[src/rtl/pixel_cmd_pkg.sv]
// pixel_cmd_pkg: character codes, colours, entry width and char-to-RGB decode for pixel_cmd_queue
package pixel_cmd_pkg;
  localparam int ENTRY_W = 28;
  localparam logic [7:0] CH_SPACE = 8'h20;
  localparam logic [7:0] CH_BAR   = 8'h7C;
  localparam logic [7:0] CH_DASH  = 8'h2D;
  localparam logic [7:0] CH_HEAD  = 8'h6F;
  localparam logic [7:0] CH_BODY  = 8'h2A;
  localparam logic [7:0] CH_FOOD  = 8'h23;
  localparam logic [7:0] CH_CLEAR = 8'h0C;
  localparam logic [11:0] RGB_BLACK = 12'h000;
  localparam logic [11:0] RGB_WHITE = 12'hFFF;
  localparam logic [11:0] RGB_SNAKE = 12'h0F7;
  localparam logic [11:0] RGB_FOOD  = 12'h00F;
  typedef enum logic {S_IDLE, S_CLEAR} state_t;
  function automatic logic [11:0] decode(input logic [7:0] c);
    return (c == CH_BAR  || c == CH_DASH) ? RGB_WHITE :
           (c == CH_HEAD || c == CH_BODY) ? RGB_SNAKE :
           (c == CH_FOOD)                 ? RGB_FOOD  : RGB_BLACK;
  endfunction
endpackage

[src/rtl/pixel_cmd_queue_sync_fifo.sv]
// sync_fifo: first-word fall-through FIFO with level-derived full/empty and sync active-low reset
module sync_fifo #(
  parameter int WIDTH = 28,
  parameter int DEPTH = 16
) (
  input  logic                       clk,
  input  logic                       rst_n,
  input  logic                       push,
  input  logic                       pop,
  input  logic [WIDTH-1:0]           wdata,
  output logic [WIDTH-1:0]           rdata,
  output logic                       full,
  output logic                       empty,
  output logic [$clog2(DEPTH):0]     level
);
  localparam int AW = $clog2(DEPTH);
  logic [WIDTH-1:0] mem_q [DEPTH];
  logic [AW-1:0] wr_q, wr_d, rd_q, rd_d;
  logic [AW:0] level_q, level_d;
  logic do_push, do_pop;
  assign full  = level_q == (AW+1)'(DEPTH);
  assign empty = level_q == '0;
  assign level = level_q;
  assign rdata = mem_q[rd_q];
  // pointer and occupancy update; a push into a full FIFO only succeeds alongside a pop
  always_comb begin
    do_pop  = pop && !empty;
    do_push = push && (!full || do_pop);
    wr_d    = do_push ? wr_q + AW'(1) : wr_q;
    rd_d    = do_pop ? rd_q + AW'(1) : rd_q;
    level_d = level_q + (AW+1)'(do_push) - (AW+1)'(do_pop);
  end
  // storage is not reset; only pointers and level are
  always_ff @(posedge clk) begin
    if (do_push) mem_q[wr_q] <= wdata;
  end
  // pointer and level registers
  always_ff @(posedge clk) begin
    if (!rst_n) begin
      wr_q    <= '0;
      rd_q    <= '0;
      level_q <= '0;
    end else begin
      wr_q    <= wr_d;
      rd_q    <= rd_d;
      level_q <= level_d;
    end
  end
endmodule

[src/rtl/pixel_cmd_queue.sv]
// pixel_cmd_queue: edge-detects CPU pixel commands, decodes colour, queues them to the framebuffer; CLEAR_SCREEN_EN adds a clear sweep on code 0x0C
module pixel_cmd_queue
  import pixel_cmd_pkg::*;
#(
  parameter int DEPTH = 16,
  parameter int COLS  = 240,
  parameter int ROWS  = 135
) (
  input  logic                    Clk,
  input  logic                    Rst,
  input  logic [31:0]             led_data,
  output logic                    pix_valid,
  input  logic                    pix_ready,
  output logic [10:0]             pix_x,
  output logic [10:0]             pix_y,
  output logic [11:0]             pix_rgb,
  output logic [$clog2(DEPTH):0]  level,
  output logic                    overflow,
  output logic [7:0]              drop_cnt
);
  logic [24:0] prev_q, prev_d;
  logic overflow_q, overflow_d;
  logic [7:0] drop_q, drop_d;
  logic cmd, is_clear, want_push, fifo_push, fifo_pop, drop, full, empty, clearing;
  logic [ENTRY_W-1:0] head;
  logic [10:0] sw_x, sw_y;
  logic unused_bits;
  assign unused_bits = ^led_data[31:25];
  assign cmd = led_data[24] && (led_data[24:0] != prev_q);
`ifdef CLEAR_SCREEN_EN
  state_t state_q, state_d;
  logic [10:0] cx_q, cx_d, cy_q, cy_d;
  assign is_clear = led_data[7:0] == CH_CLEAR;
  assign clearing = state_q == S_CLEAR;
  assign sw_x = cx_q;
  assign sw_y = cy_q;
  // sweep the whole screen raster-order, x fastest; a clear seen mid-sweep is simply not queued
  always_comb begin
    state_d = state_q;
    cx_d    = cx_q;
    cy_d    = cy_q;
    if (state_q == S_IDLE) begin
      if (cmd && is_clear) state_d = S_CLEAR;
    end else if (pix_ready) begin
      cx_d = (cx_q == 11'(COLS-1)) ? '0 : cx_q + 11'd1;
      if (cx_q == 11'(COLS-1)) begin
        cy_d    = (cy_q == 11'(ROWS-1)) ? '0 : cy_q + 11'd1;
        state_d = (cy_q == 11'(ROWS-1)) ? S_IDLE : S_CLEAR;
      end
    end
  end
  // clear FSM state and sweep counters
  always_ff @(posedge Clk) begin
    if (!Rst) begin
      state_q <= S_IDLE;
      cx_q    <= '0;
      cy_q    <= '0;
    end else begin
      state_q <= state_d;
      cx_q    <= cx_d;
      cy_q    <= cy_d;
    end
  end
`else
  assign is_clear = 1'b0;
  assign clearing = 1'b0;
  assign sw_x = '0;
  assign sw_y = '0;
`endif
  // queue handshake, drop accounting and output mux; the FIFO is frozen while a sweep owns the port
  always_comb begin
    want_push  = cmd && !is_clear;
    fifo_pop   = !empty && pix_ready && !clearing;
    fifo_push  = want_push && (!full || fifo_pop);
    drop       = want_push && full && !fifo_pop;
    prev_d     = led_data[24:0];
    overflow_d = overflow_q | drop;
    drop_d     = (drop && drop_q != 8'hFF) ? drop_q + 8'd1 : drop_q;
    pix_valid  = clearing || !empty;
    pix_x      = clearing ? sw_x : {3'b0, head[19:12]};
    pix_y      = clearing ? sw_y : {3'b0, head[27:20]};
    pix_rgb    = clearing ? RGB_BLACK : head[11:0];
  end
  // strobe history and sticky drop status
  always_ff @(posedge Clk) begin
    if (!Rst) begin
      prev_q     <= '0;
      overflow_q <= 1'b0;
      drop_q     <= '0;
    end else begin
      prev_q     <= prev_d;
      overflow_q <= overflow_d;
      drop_q     <= drop_d;
    end
  end
  assign overflow = overflow_q;
  assign drop_cnt = drop_q;
  sync_fifo #(.WIDTH(ENTRY_W), .DEPTH(DEPTH)) u_fifo (
    .clk   (Clk),
    .rst_n (Rst),
    .push  (fifo_push),
    .pop   (fifo_pop),
    .wdata ({led_data[23:16], led_data[15:8], decode(led_data[7:0])}),
    .rdata (head),
    .full  (full),
    .empty (empty),
    .level (level)
  );
endmodule

[config.mk]
export PLATFORM = ihp-sg13g2
export DESIGN_NAME = pixel_cmd_queue
export DESIGN_NICKNAME = d
export VERILOG_FILES = /design/src/rtl/pixel_cmd_pkg.sv /design/src/rtl/pixel_cmd_queue_sync_fifo.sv /design/src/rtl/pixel_cmd_queue.sv
export SDC_FILE = /design/constraint.sdc
export NUM_CORES = 1
export LEC_CHECK = 0
export ABC_CLOCK_PERIOD_IN_PS = 2900
export BUFFER_PORTS_ARGS = -buffer_cell sg13g2_buf_4
export CAP_MARGIN = 20
export CORE_UTILIZATION = 60
export CTS_CLUSTER_DIAMETER = 60
export DETAILED_ROUTE_END_ITERATION = 10
export GPL_TIMING_DRIVEN = 0
export PLACE_DENSITY = 0.82
export SLEW_MARGIN = 20
export SYNTH_ARGS = -nofsm -noshare
export SYNTH_HDL_FRONTEND = slang
export SYNTH_SLANG_ARGS = --single-unit
[constraint.sdc]
create_clock -name Clk -period 2.9 [get_ports Clk]
set_input_delay 0.725 -clock Clk [delete_from_list [all_inputs] [get_ports Clk]]
set_output_delay 0.725 -clock Clk [all_outputs]
set_load 0.02 [all_outputs]
==> results.cfg, run 1 <==
[hold_path]
hold_class = flop to flop

[clock_tree]
cts_tree = done
htree_levels = 3
cts.sinks = 371
clock_latency_ns = 0.33
cts_hold_buf = 0
cts-root-buf = buf_8
clk_pin_slew_ns = 0.03
numCtsBuffers = 57
cts_buffer_depth = 3

[run_status]
status = complete, no violations

[sta]
clock_skew_ns = 0.01107
setup_viol = 0
hold_viol = 0
report.final.slew_viol_count = 0
drv_fanout = 0
fmax_ghz = 0.3560
period_share_pct = 96.86
post-route-min-period_ns = 2.809
worstMarginPinSlew_ns = 0.5704
rsz0062_at_grt = no
relSlewSlack_pct = 77.25
hold_ws_ns = 0.3152

[power_and_ir_drop]
power_density_mw_per_mm2 = 336.5
power_mw = 12.89
ir_drop_mv = 8.226
p_leak_nw = 1145

[yosys]
synth_cell_types = 35
syn-cell-area_sq_mm = 0.03164
synth_top_area_share_pct = 57.45
synthCells = 1128
synth_top_area_cell = dfrbpq_1
avgSynthCellArea_sq_um = 28.05
synth_area_leaders = dfrbpq_1 (57%), mux2_1 (19%), mux4_1 (12%)
yosysSeqAreaShare_pct = 57.45
yosys_register_bits = 371
synth_warnings = 1

[finish]
syn_to_final_growth_pct = 21.12
diodes = 0
nNetsFinal = 1748
post-route-util_pct = 73.79
layout-drive-gt1-share_pct = 10.99
fillers = 2015
mostFrequentLayoutCells = dfrbpq_1 (371), tiehi (371), mux2_1 (327)
fin_area_sq_mm = 0.03832
stdcell_count = 1719

[worst_setup_path]
r2r_slack_ns = 0.60
crit_required_ns = 2.17
path_max_fanout = 8
crit_type = flop to output pin
crit_slowest_cell = buf_2
slowest_delay_ns = 0.35
end_kind = output pin
crit_arrival_ns = 2.08
cp_common_cell = buf_1
cp-start-kind = flop
crit_chain = buf_1, buf_1, buf_2, mux4_1, mux4_1, buf_1, buf_4

[placement]
port_buffers = 50
dp_cells = 1651
place_congestion = 0.4950
placed_cell_area_sq_mm = 0.03580
dpl.hpwl_mm = 49.58

[global_route]
grt_pass1_vias = 11320
overflow = 0
track_usage_pct = 12.24
grt_max_degree = 9
antenna_found_initial = 0
grt_pass1_wl_mm = 94.42

[floorplan]
die_w_um = 264.6
die_y_um = 264.6
tap-cell-count = 0
start_util_pct = 60.93
row_count = 60
core_area_sq_mm = 0.05193
boundaryPins = 84
dieArea_sq_mm = 0.07003

[job]
maxCapViolCount = 0

[routing]
vias = 10590
antenna_left = 0
first_pass_iters = 5
routed_wl_mm = 65.01
via_per_inst = 6.158
first_iter_violations = 675
wire_per_inst_um = 37.82
drc = 0
[final timing paths]
check,end,cells after the start,from
worst max-delay path,pix_rgb[6],7,flop
worst min-delay path,u_fifo.mem_q[13][2],1,u_fifo.mem_q[13][2]
worst max register to register,u_fifo.mem_q[10][24],12,prev_q[22]
worst min register to register,u_fifo.mem_q[13][2],1,u_fifo.mem_q[13][2]
[where the power goes]
group	internal [mW]	total (mW)	switching, mW
Clock	2.68	4.16	1.48
Combinational	0.638	1.13	0.488
Sequential	7.46	7.61	0.146
Total	10.8	12.9	2.11
[per-layer routing]
layer	track usage [%]	wire, um	vias up
Metal1	-	-	5307
Metal2	28.67	32770	4991
Metal3	20.45	29970	274
Metal4	0.3816	1978	14
Metal5	0.1841	287	-
[what timing repair did]
action,4_1_cts,5_1_grt
pin swaps,0,1
setup buffers,0,3
gates resized for setup,12,3
setup endpoints to repair,56,122
[Yosys cell counts]
| cell | n |
|---|---|
| nand3_1 | 14 |
| nor2_1 | 20 |
| nand3b_1 | 2 |
| o21ai_1 | 4 |
| nand2b_1 | 6 |
| buf_2 | 16 |
| inv_1 | 10 |
| buf_16 | 1 |
| a21oi_2 | 1 |
| dfrbpq_1 | 371 |
| a21o_1 | 6 |
| and2_1 | 35 |
| and4_1 | 1 |
| a21oi_1 | 11 |
| nor4_1 | 1 |
| or4_1 | 5 |
| a221oi_1 | 2 |
| nor2b_1 | 7 |
| nand2_1 | 7 |
| xor2_1 | 3 |
| tiehi | 1 |
| buf_8 | 39 |
| or2_1 | 2 |
| xnor2_1 | 29 |
| nor3_2 | 1 |
| nor3_1 | 4 |
| and3_1 | 4 |
| mux4_1 | 100 |
| a22oi_1 | 1 |
| buf_4 | 4 |
| buf_1 | 73 |
| nor4_2 | 1 |
| mux2_1 | 327 |
| nand4_1 | 18 |
| tielo | 1 |
[cells by family after synthesis]
logic type / Yosys count / synth area share [%]
other: 2 / 0.04588
buffers and inverters: 143 / 5.540
xor gates and xnor gates: 32 / 1.468
AOI/OAI and AO/OA: 25 / 0.8429
muxes: 427 / 30.80
and+or+nand+nor: 128 / 3.860
DFF: 371 / 57.45
[cell type report]
type | count | area [sq um] | area share, %
Sequential cell | 371 | 18170 | 47.43
Multi-Input combinational cell | 612 | 11700 | 30.52
Tie cell | 377 | 2736 | 7.140
Clock buffer | 59 | 2437 | 6.359
Buffer | 133 | 1698 | 4.432
Timing Repair Buffer | 151 | 1488 | 3.883
Inverter | 10 | 54.43 | 0.1421
Clock inverter | 6 | 34.47 | 0.08997
[through the flow]
| stage | worst slack (ns) | TNS [ns] |
|---|---|---|
| after floorplan | 0.8419 | 0 |
| after global placement | 0.4270 | 0 |
| after detailed placement | -0.4088 | -56.26 |
| after CTS | 0.002192 | 0 |
| after global routing | 0.0001330 | 0 |
| final | 0.09096 | 0 |
[registers in the layout, summed over array words and instances (netlist names), named ones only]
register      cells
u_fifo.mem_q    320
prev_q           25
drop_cnt          8
u_fifo.level      5
u_fifo.rd_q       4
u_fifo.wr_q       4
overflow          1
[critical path: cells and delay by family, from the launching register on]
| family | cells | cell delay [ns] |
|---|---|---|
| buffers and inverters | 5 | 1.00 |
| muxes | 2 | 0.57 |
| DFF | 1 | 0.18 |
(Power assumes the default switching activity.)
==> run 2: changes to the inputs <==
--- a/config.mk
+++ b/config.mk
@@ -13,7 +13,7 @@
 export DETAILED_ROUTE_END_ITERATION = 10
 export GPL_TIMING_DRIVEN = 0
 export PLACE_DENSITY = 0.82
-export SLEW_MARGIN = 20
+export RECOVER_POWER = 50
 export SYNTH_ARGS = -nofsm -noshare
 export SYNTH_HDL_FRONTEND = slang
 export SYNTH_SLANG_ARGS = --single-unit
==> results.cfg, run 2 (synthesis gave the netlist of run 1 again) <==
[floorplan]
die_w_um = 264.6
core_area_sq_mm = 0.05193
tap-cell-count = 0
die_y_um = 264.6
dieArea_sq_mm = 0.07003
start_util_pct = 60.93
boundaryPins = 84
row_count = 60

[worst_setup_path]
crit_type = input port to flop
crit_arrival_ns = 3.03
path_max_fanout = 8
r2r_slack_ns = 0.59
cp-start-kind = input port
cp-endpoint = u_fifo.mem_q[8][7]
r2r-end = u_fifo.mem_q[8][7]
end_kind = flop
crit_required_ns = 3.10
crit_start = led_data[22]
ff2ff_path_depth = 12
r2r_start = prev_q[22]

[finish]
nNetsFinal = 1748
largest_register_ffs = 320
diodes = 0
mostFrequentLayoutCells = dfrbpq_1 (371), tiehi (371), mux2_1 (327)
syn_to_final_growth_pct = 19.52
fin_area_sq_mm = 0.03781
stdcell_count = 1719
top_register = u_fifo.mem_q
layout-drive-gt1-share_pct = 8.377
fillers = 2065

[sta]
worstMarginPinSlew_ns = 0.5911
fmax_ghz = 0.3542
clock_skew_ns = 0.01575
setup_viol = 0
rsz0062_at_grt = no
report.final.slew_viol_count = 0
finalWorstSetupSlack_ns = 0.07645
post-route-min-period_ns = 2.824
relSlewSlack_pct = 76.43
drv_fanout = 0
hold_viol = 0
period_share_pct = 97.36

[power_and_ir_drop]
power_density_mw_per_mm2 = 340.4
power_mw = 12.87
p_leak_nw = 1157
ir_drop_mv = 8.229

[placement]
port_buffers = 50
dp_slack_ns = -0.4088
place_congestion = 0.4950
dp_cells = 1651
placed_cell_area_sq_mm = 0.03580
dpl.hpwl_mm = 49.58

[clock_tree]
cts.sinks = 371
clk_pin_slew_ns = 0.03
cts_tree = done
cts-root-buf = buf_8
htree_levels = 3
clock_latency_ns = 0.33
cts_buffer_depth = 3
cts_hold_buf = 0
numCtsBuffers = 57

[global_route]
track_usage_pct = 12.24
overflow = 0
grt_pass1_vias = 11320
grt_pass1_wl_mm = 94.42
grt_max_degree = 9
antenna_found_initial = 0

[routing]
wl_metal4_mm = 1.903
drc = 0
routed-wl-metal3_mm = 30.04
vias = 10620
wl_metal2_mm = 32.82
routed_wl_mm = 65.11
first_pass_iters = 5
antenna_left = 0
via_per_inst = 6.176
first_iter_violations = 658
wire_per_inst_um = 37.87

[hold_path]
hold_class = flop to flop

[run_status]
status = complete, no violations

[job]
maxCapViolCount = 0
## run 2: where the power goes
part	switching, mW	internal, mW
combinational	0.485	0.620
clock	1.48	2.68
sequential	0.146	7.46
total	2.11	10.8
## run 2: stage by stage
step,util [%],hold WS (ns),setup TNS [ns]
after global placement,67.56,0.3081,0
after floorplan,-,0.2987,0
after global routing,72.82,0.3244,0
after CTS,73.74,0.3181,0
final,72.82,0.3153,0
after detailed placement,68.93,0.3106,-56.26
## run 2: what timing repair did
| action | CTS | global route |
|---|---|---|
| gates resized for setup | 12 | 3 |
| setup buffers | 0 | 3 |
| pin swaps | 0 | 1 |
| gates cloned | 0 | 0 |
| endpoints found under the setup margin | 56 | 122 |
## run 2: metal layers
metal   up-vias  global-route usage [%]  share of wire [%]
Metal5        -                  0.1841               0.53
Metal2     5013                   28.67                 50
Metal1     5305                       -                  -
Metal4       19                  0.3816                2.9
Metal3      280                   20.45                 46
## run 2: how the worst min path moves through the flow
stage / from / to / slack [ns] / depth (start not counted)
finish: u_fifo.mem_q[13][2] / u_fifo.mem_q[13][2] / 0.32 / 1
global route: u_fifo.mem_q[1][15] / u_fifo.mem_q[1][15] / 0.32 / 1
CTS: u_fifo.mem_q[1][15] / u_fifo.mem_q[1][15] / 0.32 / 1
detailed placement: u_fifo.mem_q[2][27] / u_fifo.mem_q[2][27] / 0.31 / 1
global placement: u_fifo.mem_q[8][23] / u_fifo.mem_q[8][23] / 0.31 / 1
floorplan: u_fifo.mem_q[12][11] / u_fifo.mem_q[12][11] / 0.30 / 1
## run 2: final cells by class
cell class,instances,area [sq um],area share [%]
flip-flops and latches,371,18170,48.06
clock buffers,59,2437,6.444
multi-input cells,612,11700,30.93
repair buffers,151,1350,3.570
plain buffers,133,1332,3.522
clock inverters,6,34.47,0.09117
tie cells,377,2736,7.236
inverters,10,54.43,0.1439
## run 2: critical path: stages
cell and delay (ns):
buf_1 0.06, buf_1 0.17, xnor2_1 0.27, nand4_1 0.21, nor4_2 0.16, buf_2 0.14, a21o_1 0.11, buf_4 0.09
buf_1 0.17, or4_1 0.14, buf_2 0.09, buf_1 0.19, buf_2 0.28, mux2_1 0.22
==> run 3: changes to the inputs <==
--- a/config.mk
+++ b/config.mk
@@ -6,13 +6,13 @@
 export NUM_CORES = 1
 export LEC_CHECK = 0
 export ABC_CLOCK_PERIOD_IN_PS = 2900
-export BUFFER_PORTS_ARGS = -buffer_cell sg13g2_buf_4
 export CAP_MARGIN = 20
 export CORE_UTILIZATION = 60
 export CTS_CLUSTER_DIAMETER = 60
 export DETAILED_ROUTE_END_ITERATION = 10
+export DONT_BUFFER_PORTS = 1
 export GPL_TIMING_DRIVEN = 0
-export PLACE_DENSITY = 0.82
+export PLACE_DENSITY = 0.8
 export RECOVER_POWER = 50
 export SYNTH_ARGS = -nofsm -noshare
 export SYNTH_HDL_FRONTEND = slang
==> results.cfg, run 3 (synthesis gave the netlist of run 1 again) <==
[run_status]
status = complete, no violations

[floorplan]
start_util_pct = 60.93
die_y_um = 264.6
core_area_sq_mm = 0.05193
tap-cell-count = 0
die_w_um = 264.6
dieArea_sq_mm = 0.07003
row_count = 60
boundaryPins = 84

[finish]
mostFrequentLayoutCells = dfrbpq_1 (371), tiehi (371), mux2_1 (327)
fin_area_sq_mm = 0.03762
layout-drive-gt1-share_pct = 7.578
stdcell_count = 1676
largest_register_ffs = 320
nNetsFinal = 1698
top_register = u_fifo.mem_q
syn_to_final_growth_pct = 18.91
post-route-util_pct = 72.45
diodes = 0

[global_route]
overflow = 0
use_metal2_pct = 27.51
grt_max_degree = 9
track_usage_pct = 12.05
metal3_usage_pct = 21.02
antenna_found_initial = 0
grt_pass1_wl_mm = 92.89
grt_pass1_vias = 11000
metal4_usage_pct = 0.2154
top_usage_layer = Metal2

[worst_setup_path]
ff2ff_path_depth = 10
path_max_fanout = 8
r2r_start = prev_q[16]
r2r-end = u_fifo.mem_q[0][17]
cp-start-kind = flop
crit_arrival_ns = 2.07
r2r_slack_ns = 0.52
end_kind = output pin
crit_type = flop to output pin
crit_required_ns = 2.17

[power_and_ir_drop]
ir_drop_mv = 3.807
power_density_mw_per_mm2 = 353.4
p_leak_nw = 1194
power_mw = 13.30

[routing]
routed_wl_mm = 64.51
first_pass_iters = 4
first_iter_violations = 543
antenna_left = 0
wire_per_inst_um = 38.49
via_per_inst = 6.152
drc = 0
vias = 10310

[sta]
clock_skew_ns = 0.009782
finalSetupTns_ns = 0
finalWorstSetupSlack_ns = 0.1097
relSlewSlack_pct = 76.63
fmax_ghz = 0.3584
drv_fanout = 0
setup_viol = 0
worstMarginPinSlew_ns = 0.5859
report.final.slew_viol_count = 0
period_share_pct = 96.22
hold_viol = 0
rsz0062_at_grt = no
post-route-min-period_ns = 2.790
hold_ws_ns = 0.3141

[placement]
dpl.hpwl_mm = 49.85
dp_cells = 1601
placed_cell_area_sq_mm = 0.03507
place_congestion = 0.4815
port_buffers = 0
dp_slack_ns = -0.4125

[clock_tree]
cts_tree = done
cts_buffer_depth = 3
htree_levels = 3
cts.sinks = 371
clk_pin_slew_ns = 0.03
clock_latency_ns = 0.34
cts-root-buf = buf_8
numCtsBuffers = 58

[hold_path]
whs_endpoint = u_fifo.mem_q[12][2]
holdPathStages = 1
worstHoldStart = u_fifo.mem_q[12][2]
hold_class = flop to flop

[job]
maxCapViolCount = 0
-- run 3: changes by cell type in the layout (fill, tap and decap cells not counted), sizes merged --
cell | before | now
buf | 343 | 299
inv | 16 | 17
-- run 3: worst max-delay path by stage --
stage,start,to,slack (ns),cells after the start
2_1_floorplan,flop,pix_rgb[10],0.84,5
3_3_place_gp,led_data[16],u_fifo.mem_q[6][26],0.34,9
3_5_place_dp,led_data[9],u_fifo.mem_q[7][3],-0.41,12
4_1_cts,flop,pix_rgb[7],0.02,6
5_1_grt,led_data[23],u_fifo.mem_q[0][17],0.005,13
6_report,flop,pix_rgb[5],0.11,6
-- run 3: metal layers --
| layer | routed length (um) | vias to the layer above |
|---|---|---|
| Metal2 | 32450 | 4936 |
| Metal5 | 48 | - |
| Metal4 | 1112 | 8 |
| Metal1 | - | 5214 |
| Metal3 | 30900 | 153 |
-- run 3: cell type report --
cell class / count / area, sq um
fillers: 1978 / 14310
multi-input cells: 612 / 11700
repair buffers: 100 / 754.8
tie cells: 377 / 2736
clock buffers: 66 / 2798
clock inverters: 7 / 54.43
inverters: 10 / 54.43
flip-flops and latches: 371 / 18170
plain buffers: 133 / 1352
-- run 3: critical path, stage by stage, from the launching register on --
cell,delay [ns]
dfrbpq_1,0.17
buf_1,0.21
buf_1,0.27
buf_2,0.33
mux4_1,0.30
mux4_1,0.29
buf_1,0.15
-- run 3: power breakdown --
group / internal, mW / switching, mW / total (mW)
clock: 3.07 / 1.57 / 4.64
sequential: 7.46 / 0.151 / 7.61
combinational: 0.558 / 0.480 / 1.04
total: 11.1 / 2.20 / 13.3
-- run 3: timing repair --
item                                    CTS  global route
gates cloned                              0             0
hold endpoints to repair                  0             0
endpoints found under the setup margin  104            54
pin swaps                                 1             1
setup buffers                             2             0
hold buffers                              0             0
gates resized for setup                   4            11
